File: src/rtl/core_pkg.sv
// Shared definitions for the load/store path: funct3 encodings, access
// size and FSM state enums, and the load lane extraction helper.
package core_pkg;

    // funct3 encodings for loads and stores (Instruction_out[14:12])
    localparam logic [2:0] F3_B  = 3'b000;
    localparam logic [2:0] F3_H  = 3'b001;
    localparam logic [2:0] F3_W  = 3'b010;
    localparam logic [2:0] F3_BU = 3'b100;
    localparam logic [2:0] F3_HU = 3'b101;

    typedef enum logic [1:0] {
        SZ_B = 2'd0,
        SZ_H = 2'd1,
        SZ_W = 2'd2
    } size_e;

    typedef enum logic [1:0] {
        ST_IDLE = 2'd0,
        ST_REQ  = 2'd1,
        ST_DONE = 2'd2
    } state_e;

    // Pick the addressed byte/half out of a read word and extend it.
    // Halfword offsets are assumed aligned, so only off[1] selects the half.
    function automatic logic [31:0] lane_extract(
        input logic [31:0] rdata,
        input size_e       size,
        input logic        sign,
        input logic [1:0]  off
    );
        logic [7:0]  b;
        logic [15:0] h;
        logic [31:0] r;
        b = rdata[{off, 3'b000} +: 8];
        h = off[1] ? rdata[31:16] : rdata[15:0];
        case (size)
            SZ_B:    r = {{24{sign & b[7]}}, b};
            SZ_H:    r = {{16{sign & h[15]}}, h};
            default: r = rdata;
        endcase
        return r;
    endfunction

endpackage

File: src/rtl/lsu_lane_align.sv
// Combinational lane steering between the core and a 32-bit word memory.
// Store side builds byte enables and replicated write data; load side
// extracts and extends the addressed lane of a read word.
module lsu_lane_align
    import core_pkg::*;
(
    input  size_e       st_size_i,
    input  logic [1:0]  st_off_i,
    input  logic [31:0] st_data_i,
    output logic [3:0]  wstrb_o,
    output logic [31:0] wdata_o,
    input  size_e       ld_size_i,
    input  logic        ld_sign_i,
    input  logic [1:0]  ld_off_i,
    input  logic [31:0] rdata_i,
    output logic [31:0] ld_data_o
);

    // Store lanes: shift the enable pattern to the offset, replicate the data
    always_comb begin
        wstrb_o = 4'hF;
        wdata_o = st_data_i;
        case (st_size_i)
            SZ_B: begin
                wstrb_o = 4'b0001 << st_off_i;
                wdata_o = {4{st_data_i[7:0]}};
            end
            SZ_H: begin
                wstrb_o = 4'b0011 << st_off_i;
                wdata_o = {2{st_data_i[15:0]}};
            end
            default: begin
                wstrb_o = 4'hF;
                wdata_o = st_data_i;
            end
        endcase
    end

    assign ld_data_o = lane_extract(rdata_i, ld_size_i, ld_sign_i, ld_off_i);

endmodule

File: src/rtl/load_store_unit.sv
// Memory-access stage: decodes a load/store, runs one req/ready transaction
// with data memory (with a timeout), and returns extended load data with a
// one-cycle done pulse. stall holds the PC while the access is in flight.
//
// Memory handshake: mem_req rises on entry to REQ and is held, with
// mem_we/mem_addr/mem_wstrb/mem_wdata frozen, until the cycle in which
// mem_ready=1 (transfer happens on that clock edge, mem_rdata sampled in the
// same cycle); it only otherwise falls on timeout or reset.
module load_store_unit
    import core_pkg::*;
#(
    parameter int TIMEOUT_CYCLES = 16,
    parameter int ADDR_W         = 32
) (
    input  logic              clk,
    input  logic              rst,
    input  logic              Memread,
    input  logic              Memwrite,
    input  logic [2:0]        funct3,
    input  logic [ADDR_W-1:0] addr,
    input  logic [31:0]       store_data,
    output logic [31:0]       load_data,
    output logic              done,
    output logic              stall,
    output logic              misaligned,
    output logic              bus_error,
    output logic              mem_req,
    output logic              mem_we,
    output logic [ADDR_W-1:0] mem_addr,
    output logic [3:0]        mem_wstrb,
    output logic [31:0]       mem_wdata,
    input  logic              mem_ready,
    input  logic [31:0]       mem_rdata,
    output logic [1:0]        dbg_state_o
);

    localparam int            CW       = $clog2(TIMEOUT_CYCLES + 1);
    localparam logic [CW-1:0] CNT_LAST = CW'(TIMEOUT_CYCLES - 1);

    state_e        state_q;
    logic [CW-1:0] cnt_q;
    size_e         size_q;
    logic          sign_q;
    logic [1:0]    off_q;

    logic        op_any;
    size_e       dec_size;
    logic        dec_sign;
    logic        dec_legal;
    logic        dec_mis;
    logic [3:0]  st_wstrb;
    logic [31:0] st_wdata;
    logic [31:0] ld_ext;

    assign op_any      = Memread | Memwrite;
    assign stall       = (state_q != ST_DONE) & op_any;
    assign dbg_state_o = state_q;

    // Decode funct3 into size/sign and legality for the requested direction
    always_comb begin
        dec_size  = SZ_B;
        dec_sign  = 1'b0;
        dec_legal = 1'b0;
        case (funct3)
            F3_B:  begin dec_size = SZ_B; dec_sign = 1'b1; dec_legal = 1'b1;    end
            F3_H:  begin dec_size = SZ_H; dec_sign = 1'b1; dec_legal = 1'b1;    end
            F3_W:  begin dec_size = SZ_W; dec_sign = 1'b1; dec_legal = 1'b1;    end
            F3_BU: begin dec_size = SZ_B; dec_sign = 1'b0; dec_legal = Memread; end
            F3_HU: begin dec_size = SZ_H; dec_sign = 1'b0; dec_legal = Memread; end
            default: dec_legal = 1'b0;
        endcase
        if (Memread & Memwrite) begin
            dec_legal = 1'b0;
        end
        dec_mis = ((dec_size == SZ_H) & addr[0]) |
                  ((dec_size == SZ_W) & (|addr[1:0]));
    end

    lsu_lane_align u_align (
        .st_size_i (dec_size),
        .st_off_i  (addr[1:0]),
        .st_data_i (store_data),
        .wstrb_o   (st_wstrb),
        .wdata_o   (st_wdata),
        .ld_size_i (size_q),
        .ld_sign_i (sign_q),
        .ld_off_i  (off_q),
        .rdata_i   (mem_rdata),
        .ld_data_o (ld_ext)
    );

    // Access FSM with timeout counter; all outputs registered
    always_ff @(posedge clk or negedge rst) begin
        if (!rst) begin
            state_q    <= ST_IDLE;
            cnt_q      <= '0;
            size_q     <= SZ_B;
            sign_q     <= 1'b0;
            off_q      <= 2'b00;
            load_data  <= '0;
            done       <= 1'b0;
            misaligned <= 1'b0;
            bus_error  <= 1'b0;
            mem_req    <= 1'b0;
            mem_we     <= 1'b0;
            mem_addr   <= '0;
            mem_wstrb  <= '0;
            mem_wdata  <= '0;
        end else begin
            case (state_q)
                ST_IDLE: begin
                    if (op_any) begin
                        mem_addr  <= {addr[ADDR_W-1:2], 2'b00};
                        mem_we    <= Memwrite;
                        mem_wstrb <= Memwrite ? st_wstrb : 4'h0;
                        mem_wdata <= Memwrite ? st_wdata : 32'h0;
                        size_q    <= dec_size;
                        sign_q    <= dec_sign;
                        off_q     <= addr[1:0];
                        cnt_q     <= '0;
                        if (!dec_legal) begin
                            // Illegal op wins over misalignment
                            state_q   <= ST_DONE;
                            done      <= 1'b1;
                            bus_error <= 1'b1;
                            load_data <= '0;
                        end else if (dec_mis) begin
                            state_q    <= ST_DONE;
                            done       <= 1'b1;
                            misaligned <= 1'b1;
                            load_data  <= '0;
                        end else begin
                            state_q <= ST_REQ;
                            mem_req <= 1'b1;
                        end
                    end
                end
                ST_REQ: begin
                    if (mem_ready) begin
                        mem_req   <= 1'b0;
                        state_q   <= ST_DONE;
                        done      <= 1'b1;
                        load_data <= mem_we ? 32'h0 : ld_ext;
                    end else if (cnt_q == CNT_LAST) begin
                        mem_req   <= 1'b0;
                        state_q   <= ST_DONE;
                        done      <= 1'b1;
                        bus_error <= 1'b1;
                        load_data <= '0;
                    end else begin
                        cnt_q <= cnt_q + CW'(1);
                    end
                end
                ST_DONE: begin
                    done       <= 1'b0;
                    misaligned <= 1'b0;
                    bus_error  <= 1'b0;
                    state_q    <= ST_IDLE;
                end
                default: begin
                    state_q <= ST_IDLE;
                end
            endcase
        end
    end

endmodule

File: config.mk
export PLATFORM = ihp-sg13g2
export DESIGN_NAME = load_store_unit
export DESIGN_NICKNAME = d
export VERILOG_FILES = /design/src/rtl/core_pkg.sv /design/src/rtl/lsu_lane_align.sv /design/src/rtl/load_store_unit.sv
export SDC_FILE = /design/constraint.sdc
export NUM_CORES = 1
export LEC_CHECK = 0
export BUFFER_PORTS_ARGS = -buffer_cell sg13g2_buf_2
export CORE_MARGIN = 35
export CORE_UTILIZATION = 55
export CTS_CLUSTER_DIAMETER = 30
export DETAILED_ROUTE_END_ITERATION = 6
export GPL_TIMING_DRIVEN = 0
export PLACE_DENSITY = 0.95
export SLEW_MARGIN = 0
export SYNTH_ARGS = -nofsm -noshare
export SYNTH_HDL_FRONTEND = slang
export SYNTH_HIERARCHICAL = 1
export SYNTH_SLANG_ARGS = --single-unit
File: constraint.sdc
create_clock -name clk -period 3.4 [get_ports clk]
set_clock_uncertainty 0.05 [all_clocks]
set_input_delay 0.68 -clock clk [delete_from_list [all_inputs] [get_ports clk]]
set_output_delay 0.68 -clock clk [all_outputs]
set_load 0.02 [all_outputs]
==> impl_results.md, run 1 <==
* Total global routing track utilization at 9.51%
* H-tree depth at 5
* Clk slew on worst S/H paths at 0.04 ns
* Global route overflow at 0
* Area grow syn2layout at 31.1%
* Max-cap viol count at 0
* Reg area at 5630 um2
* Commonest non-fill, non-tap cell in the layout: buf_2
* Final core utilization at 74.9%
* RSZ-0062 raised after global routing: false
* Post-CTS Setup Inserts at 0
* Reg2Reg Setup Slack at 1.60 ns
* CP max stage delay at 0.19 ns
* Kind of critical path: reg2out
* Vias at 5,683
* WHS Path Cells at 2
* Filler cells at 759
* Clock buffer count from CTS at 49
* Routing usage on Metal3 at 13.3%
* Pre-antenna DRT Iters at 5
* Hold Crit Start: mem_req
* Top cell type's share of synthesized area at 54.3%
* Endpoints failing hold at 0
* R2r worst-path depth at 11
* Metal2 Resource Use GR at 25.4%
* GR Layer Usage Metal4 at 0.747%
* Synth warn at 4
* Max clock buf depth at 3
* Worst Setup End Kind: output port
* Die height at 207 um
* Crit-path cells: buf_1 -> buf_1 -> nor2b_1 -> nor2_1 -> buf_2
* Final cell count without fillers at 886
* Cell area power density at 423 nW/um2
* Final ANT Viol Nets at 0
* Most Crowded Layer GR: Metal2
* Final Wtd Congestion at 0.600
* Core area at 18,200 um2
* Critical path's most frequent cell: buf_1
* Fin. max-slew vios at 0
* Detailed Route WL at 31,400 um
* Wire length of the first global-routing pass at 44,800 um
* Hold_ws at 0.245 ns
* Vias in the first global route at 5,501
* Stages on worst setup path at 5
* Largest net degree at the start of global routing at 17
* Post-synthesis sequential area ratio at 54.3%
* Netlist cell types at 33
* Yosys top cell by area: dfrbpq_1
* N_taps at 0
* Worst-margin pin slew at 0.258 ns
* Top cells by area, synth: dfrbpq_1, mux2_1, a21o_1
* Antenna Cells at 0
* CTS Hold Bufs at 0
* Min-delay worst type: reg2reg
* Starting Density at 57.1%
* Highest-delay cell along the critical path: dfrbpq_1
* Multi-input logic area at 3970 um2
* Placed cells at 824
* I/O pin count at 212
* Final period utilization at 58.0%
* Design area at 13,600 um2
* Crit path from: dbg_state_o[1]
* Leakage power at 0.393 uW
* Setup Total Neg Slack at 0 ns
* Die width at 207 um
* Dpl cell area at 12,700 um2
* # rows at 35
* DRC viols at 0
* Post-CTS sizing at 0
* Seq cells post-synth at 115
* CTS root buf: buf_4
* Vias per cell at 6.41
* Critical path data arrival time at 1.24 ns
* Antenna violations before repair at 0
* Slew HR at 89.7%
* Nets at 979
* Max IR drop VDD at 0.00592 V
* Max-fanout violation count at 1
* Post-Syn Area per Cell at 18.5 um2
* DP Wirelength at 25,700 um
* Worst endpoint required time at 2.67 ns
* Reg2reg start: dbg_state_o[1]
* Die ar. at 43,000 um2
* Drt wl/cell at 35.5 um
* CP startpoint kind: flip-flop
* Worst-path maximum fanout at 8
* CTS tree: done
* Delay-heaviest family, CP: buffers and inverters
* Port buffer count at 209
* Share of cells above drive strength 1 at 32.2%
* CP bufs+invs at 3
* Fmax at 0.507 GHz
* Most frequent cells in the layout: buf_2, dfrbpq_1, buf_1, inv_1, mux2_1
* Final Critical Period at 1.97 ns
* Number of DRC markers in iteration 0 at 639
* Failing checks: fanout limit
* Status: complete, but fails checks
* CTS sink count at 115
* Clock latency on the worst-skew pair at 0.42 ns
* Gate Count Post-Synth at 560
* Post-synth design cell area at 10,400 um2
* Final setup violation count at 0
[synthesized netlist by cell type, drive strengths merged]
| library cell | instances |
|---|---|
| a21o | 51 |
| a21oi | 17 |
| a221oi | 1 |
| a22oi | 52 |
| and2 | 35 |
| and3 | 2 |
| buf | 46 |
| dfrbpq | 115 |
| dlygate4sd1 | 1 |
| inv | 53 |
| mux2 | 59 |
| mux4 | 1 |
| nand2 | 23 |
| nand2b | 14 |
| nand3 | 16 |
| nand4 | 3 |
| nor2 | 13 |
| nor2b | 15 |
| nor3 | 6 |
| o21ai | 29 |
| or2 | 1 |
| or3 | 5 |
| or4 | 1 |
| tielo | 1 |
[metrics by stage]
| stage | setup WS (ns) | total power [uW] |
|---|---|---|
| global placement | 1.08 | 4470 |
| global route | 1.34 | 6020 |
| CTS | 1.43 | 5770 |
| detailed placement | 1.17 | 4640 |
| floorplan | 1.75 | 3810 |
| finish | 1.43 | 5750 |
[state kept, by name (all words and copies together) (netlist names)]
| signal | count |
|---|---|
| mem_addr | 30 |
| size_q | 2 |
| mem_req | 1 |
| load_data | 32 |
| misaligned | 1 |
| mem_we | 1 |
| done | 1 |
| dbg_state_o | 2 |
| off_q | 2 |
| sign_q | 1 |
| mem_wdata | 32 |
| mem_wstrb | 4 |
| cnt_q | 5 |
| bus_error | 1 |
[report_power, final]
group          internal [uW]  total [uW]  switching, uW
combinational            856        1930           1070
sequential              2510        2700            190
clock                    708        1130            422
total                   4070        5750           1680
[cell type report]
class,count,share of cell area [%]
buffer,47,3.47
clock buffer,49,6.30
clock inverter,13,0.520
inverter,53,2.14
multi-input combinational,344,29.2
sequential,115,41.4
tie,2,0.107
timing repair buffer,263,16.8
[worst register-to-register path, stage delays in order, from the launching register on]
cell and delay (ns):
dfrbpq_1 0.19, buf_1 0.10, buf_1 0.17, or3_1 0.13
buf_2 0.08, buf_1 0.19, o21ai_1 0.10, o21ai_1 0.07
buf_4 0.16, buf_8 0.09, buf_1 0.19, a21o_1 0.17
[metal layers]
layer	routed length, um	share of wire [%]
Metal2	16400	52
Metal3	12500	40
Metal4	2530	8.1
Metal5	24	0.076
[worst paths after layout]
| kind | to |
|---|---|
| min in group asynchronous | load_data[30] |
| min | mem_req |
| max | stall |
| max in group asynchronous | off_q[1] |
| min reg2reg | mem_req |
| max reg2reg | load_data[0] |
[logic make-up after synthesis]
kind of cell           after synthesis  synth area share, %
other                                1               0.0700
muxes                               60                 10.7
DFF                                115                 54.3
AOI/OAI and AO/OA                  150                 16.0
buffers and inverters              100                 7.35
and+or+nand+nor                    134                 11.6
(Power assumes the default switching activity.)
==> run 2, diff against run 1 <==
ABC_AREA = 1   (was unset)
CORE_UTILIZATION = 52   (was 55)
PLACE_DENSITY = 0.93   (was 0.95)
clock period = 2 ns   (was 3.4 ns; I/O delays follow)
==> run 2 against run 1 <==
- total power up 100%
- clock power rose to 3.0 times the previous value
- area after synthesis up 1.3%
- worst hold slack worse by 0.066 ns
- sequential power up 74%
- via count up 5.8%
- setup slack worse by 1.0 ns
- the run still ends with fanout limit unresolved
- global-route usage down 0.24 points
- first-iteration DRC count down 29%
- critical path type is now reg2reg
- highest routed layer unchanged
- synthesized cell count up 21%
- critical endpoint is now mem_wdata[15]
==> impl_results.md, run 2 <==
* Share of cells above drive strength 1 at 29.1%
* Vias in the first global route at 5,806
* CTS sink count at 115
* Top cell type's share of synthesized area at 53.6%
* Detailed Route WL at 32,200 um
* RSZ-0062 raised after global routing: false
* Reg2Reg Setup Slack at 0.41 ns
* Wire length of the first global-routing pass at 45,800 um
* Slew HR at 85.9%
* Post-synthesis sequential area ratio at 53.6%
* Post-CTS sizing at 0
* Leakage power at 0.444 uW
* Min-delay worst type: in2reg
* DP Wirelength at 25,100 um
* Worst endpoint required time at 2.19 ns
* Setup Total Neg Slack at 0 ns
* Top-count cell post-synth: nand2_1
* H-tree depth at 5
* Worst-margin pin slew at 0.353 ns
* CTS Hold Bufs at 0
* Die height at 212 um
* Clock latency on the worst-skew pair at 0.36 ns
* Final period utilization at 79.6%
* Port buffer count at 209
* Status: complete, but fails checks
* Netlist cell types at 24
* Biggest regs: load_data: 32 flops, mem_wdata: 32 flops, mem_addr: 30 flops
* Synth warn at 4
* Worst Setup End Kind: flip-flop
* Yosys top cell by area: dfrbpq_1
* Final setup violation count at 0
* Clk slew on worst S/H paths at 0.02 ns
* Final ANT Viol Nets at 0
* CP startpoint kind: flip-flop
* Fmax at 0.628 GHz
* Largest net degree at the start of global routing at 17
* Hold_ws at 0.179 ns
* Crit path setup slack, layout at 0.409 ns
* CTS tree: done
* Seq cells post-synth at 115
* Fin. max-slew vios at 0
* Total global routing track utilization at 9.27%
* Max IR drop VDD at 0.00885 V
* Vias per cell at 6.01
* Vias at 6,013
* Endpoints failing hold at 0
* CTS root buf: buf_8
* Kind of critical path: reg2reg
* Nets at 1,093
* Core area at 19,300 um2
* Commonest non-fill, non-tap cell in the layout: buf_2
* Global route overflow at 0
* Post-CTS Setup Inserts at 0
* Final cell count without fillers at 1,000
* Failing checks: fanout limit
* Max clock buf depth at 3
* N_taps at 0
* Post-synth design cell area at 10,500 um2
* Gate Count Post-Synth at 678
* Critical path data arrival time at 1.78 ns
* Post-Syn Area per Cell at 15.5 um2
* Drt wl/cell at 32.2 um
* Main synth FF type: dfrbpq_1
* Final Critical Period at 1.59 ns
* # rows at 36
* Max-cap viol count at 0
* Die width at 212 um
* Pre-antenna DRT Iters at 4
* Number of DRC markers in iteration 0 at 456
* Placed cells at 938
* Most frequent cells in the layout: buf_2, nand2_1, dfrbpq_1, inv_1, buf_1
* Die ar. at 45,000 um2
* Worst-path maximum fanout at 8
* Antenna violations before repair at 0
* I/O pin count at 212
* Antenna Cells at 0
* Final Wtd Congestion at 0.575
* Synth top cells by count: nand2_1, dfrbpq_1, inv_1
* DRC viols at 0
* Cell area power density at 800 nW/um2
* Max-fanout violation count at 1
* Post-Place Worst Slack at 0.200 ns
* Clock buffer count from CTS at 49
* Area grow syn2layout at 36.6%
* Top cells by area, synth: dfrbpq_1, nand2_1, mux2_1
* Starting Density at 54.4%
[run 2: changes by cell type in the layout (fill, tap and decap cells not counted), sizes merged, moves of 17 or more]
cell,previous run,this run
inv,66,89
nand2,23,220
a22oi,52,4
nand3,16,46
o21ai,29,62
and2,35,1
mux2,59,42
a21o,51,0
[run 2: through the flow]
step | utilization [%] | power, uW | area (um2)
2_1_floorplan | - | 6630 | 10500
3_3_place_gp | 64.2 | 7870 | 12400
3_5_place_dp | 66.1 | 8080 | 12800
4_1_cts | 74.2 | 11500 | 14400
5_1_grt | 74.2 | 12000 | 14400
6_report | 74.2 | 11500 | 14400
[run 2: worst max-delay path: stages (launching register included)]
cell and delay (ns):
dfrbpq_1 0.21, nor2_2 0.12, inv_1 0.06, nor2_1 0.20, inv_1 0.09, buf_2 0.10
buf_1 0.16, buf_1 0.13, buf_1 0.17, nand2_1 0.11, o21ai_1 0.06
[run 2: layer usage]
| layer | track usage [%] | vias to the layer above | routed length, um |
|---|---|---|---|
| Metal5 | 0 | - | 12 |
| Metal3 | 13.8 | 292 | 13700 |
| Metal1 | - | 2876 | - |
| Metal2 | 23.8 | 2841 | 16200 |
| Metal4 | 0.585 | 4 | 2250 |
[run 2: logic make-up (layout without fill, tap and decap cells)]
family / Yosys count / in the layout / synth area share, %
AO/OA/AOI/OAI: 83 / 83 / 7.23
buffers and inverters: 118 / 439 / 7.94
flip-flops: 115 / 115 / 53.6
multiplexers: 42 / 42 / 7.25
other: 1 / 2 / 0.0691
AND/OR/NAND/NOR: 319 / 319 / 23.9
[run 2: layout make-up]
type,instances,area [um2]
inverter,76,414
sequential,115,5630
multi-input combinational,444,4030
tie,2,14.5
clock buffer,49,1500
timing repair buffer,259,2260
clock inverter,13,70.8
buffer,42,421
fill,797,4980
[run 2: final timing paths]
path	from	end	depth (start not counted)
worst max-delay path	dbg_state_o[1]	mem_wdata[15]	10
worst min-delay path	addr[3]	mem_addr[3]	2
worst max register to register	dbg_state_o[1]	mem_wdata[15]	10
worst min register to register	load_data[4]	load_data[4]	2
max in group asynchronous	rst	mem_wdata[5]	5
min in group asynchronous	rst	mem_addr[15]	3
[run 2: power by group]
group | total [uW] | switching [uW] | internal (uW)
sequential | 4700 | 335 | 4360
combinational | 3440 | 2070 | 1370
clock | 3340 | 958 | 2380
total | 11500 | 3360 | 8120
==> run 3, diff against run 2 <==
CORE_UTILIZATION = 47   (was 52)
PLACE_DENSITY = 0.9   (was 0.93)
clock period = 1.4 ns   (was 2 ns; I/O delays follow)
==> run 3 against run 2 <==
- the flow still finishes with violations (fanout limit)
- sequential power grew 43%
- via count fell by 3.4%
- fmax rose by 17%
- cell count rose by 1.5%
- flip-flop and latch count is the same
- largest power group unchanged
- worst hold slack worse by 0.12 ns
- first-iteration DRC count down 0.22%
- clock power grew 43%
- count of clock-buffer cells in the layout did not move
- die area rose by 7.1%
- wire length shrank 1.6%
==> impl_results.md, run 3 (same netlist as run 2, synthesis figures left out) <==
* Clock buffer count from CTS at 49
* Core area at 21,400 um2
* Max-fanout violation count at 1
* DRC viols at 0
* Die height at 220 um
* Wire length of the first global-routing pass at 44,800 um
* Max-cap viol count at 0
* Pre-antenna DRT Iters at 5
* Port buffer count at 209
* Crit-path cells: nand3_1 -> nor2_2 -> nand2_2 -> nand3_1 -> nand3_1 -> buf_8 -> buf_8 -> buf_4 -> nand2_1 -> nand2_1
* Final Critical Period at 1.36 ns
* Vias at 5,811
* CTS tree: done
* Worst Setup End Kind: flip-flop
* Highest-delay cell along the critical path: dfrbpq_2
* Filler cells at 995
* Area grow syn2layout at 38.8%
* I/O pin count at 212
* CTS Hold Bufs at 0
* Total global routing track utilization at 8.37%
* Fmax at 0.733 GHz
* CTS sink count at 115
* Die width at 220 um
* Fin. max-slew vios at 0
* Clk pwr share at 28.7%
* Final setup violation count at 0
* Worst-margin pin slew at 0.323 ns
* Most frequent cells in the layout: buf_2, nand2_1, dfrbpq_1, inv_1, buf_1
* Final period utilization at 97.4%
* Detailed Route WL at 31,700 um
* Cell area power density at 1140 nW/um2
* Max IR drop VDD at 0.0199 V
* Crit path setup slack, layout at 0.0366 ns
* Vias per cell at 5.73
* Post-Place Worst Slack at -0.256 ns
* Clk slew on worst S/H paths at 0.03 ns
* Leakage power at 0.554 uW
* Share of cells above drive strength 1 at 31.0%
* N_taps at 0
* Seq pwr share at 40.5%
* Max clock buf depth at 3
* Vias in the first global route at 5,764
* Multi-input logic area at 4040 um2
* Antenna Cells at 0
* Design area at 14,600 um2
* DP Wirelength at 25,200 um
* Nets at 1,108
* # rows at 38
* Drt wl/cell at 31.2 um
* Min-delay worst type: in2reg
* Worst endpoint required time at 1.59 ns
* Starting Density at 49.0%
* Status: complete, but fails checks
* CTS root buf: buf_8
* Failing checks: fanout limit
* Clock latency on the worst-skew pair at 0.36 ns
* Antenna violations before repair at 0
* Logic pwr share at 30.8%
* Final Wtd Congestion at 0.585
* Final ANT Viol Nets at 0
* Setup Total Neg Slack at 0 ns
* Worst-path maximum fanout at 8
* Commonest non-fill, non-tap cell in the layout: buf_2
* Dpl cell area at 12,800 um2
* Slew HR at 87.1%
* Sw Pwr at 4780 uW
* H-tree depth at 5
* Die ar. at 48,200 um2
* Biggest regs: load_data: 32 flops, mem_wdata: 32 flops, mem_addr: 30 flops
* Reg area at 5640 um2
* Critical path's most frequent cell: nand3_1
* CP max stage delay at 0.20 ns
* Kind of critical path: reg2reg
* Cell internal pwr at 11,800 uW
* Switching Share at 28.8%
* Largest net degree at the start of global routing at 17
* Global route overflow at 0
* Total power at 16,600 uW
* CP startpoint kind: flip-flop
* Number of DRC markers in iteration 0 at 455
* Critical path data arrival time at 1.55 ns
* Endpoints failing hold at 0
-- run 3: changes by cell type in the layout (fill, tap and decap cells not counted), sizes merged --
cell  change
buf      +15
-- run 3: critical path, delay by kind of cell (launching register included) --
family	cells	cell delay (ns)
buf+inv	3	0.29
flops	1	0.20
simple gates	7	0.70
-- run 3: repair_timing --
action                     4_1_cts  5_1_grt
gates resized for setup          7       26
setup endpoints to repair       51       61
pin swaps                        2        9
setup buffers                    3       12
-- run 3: worst paths after layout --
kind                                 end  slack [ns]           from  cells after the start
setup reg to reg           load_data[26]        0.04       cnt_q[1]                     10
hold / removal               mem_addr[2]        0.06        addr[2]                      2
min in group asynchronous  load_data[25]        0.38            rst                      3
hold reg to reg            load_data[13]        0.23  load_data[13]                      2
setup / recovery           load_data[26]        0.04       cnt_q[1]                     10
max in group asynchronous   mem_addr[11]        0.54            rst                      4
-- run 3: area by class of cell --
type / count / area share (%)
flip-flops and latches: 115 / 38.7
multi-input cells: 444 / 27.7
repair buffers: 274 / 16.9
clock buffers: 49 / 10.3
plain buffers: 42 / 2.99
inverters: 76 / 2.86
clock inverters: 13 / 0.485
tie cells: 2 / 0.0995
-- run 3: routing by layer --
metal	global-route usage (%)	part of all wire (%)	wire length, um
Metal2	21.4	53	16700
Metal3	12.6	42	13300
Metal4	0.419	5.1	1600
Metal5	0	0	0
-- run 3: power by group through the flow --
| stage | sequential [uW] | combinational, uW | clock [uW] |
|---|---|---|---|
| after floorplan | 7310 | 2160 | 0 |
| after global placement | 6670 | 4600 | 0 |
| after detailed placement | 6710 | 4830 | 0 |
| after CTS | 6700 | 4940 | 4790 |
| after global routing | 6810 | 5520 | 4970 |
| final | 6710 | 5100 | 4760 |
-- run 3: per-stage QoR --
stage                     std cells  util, %  hold slack [ns]
after global routing           1015     68.0           0.0390
after detailed placement        938     59.6            0.226
after CTS                      1003     67.2           0.0315
after floorplan                 679        -            0.211
final                          1015     68.0           0.0584
after global placement          888     57.9            0.223
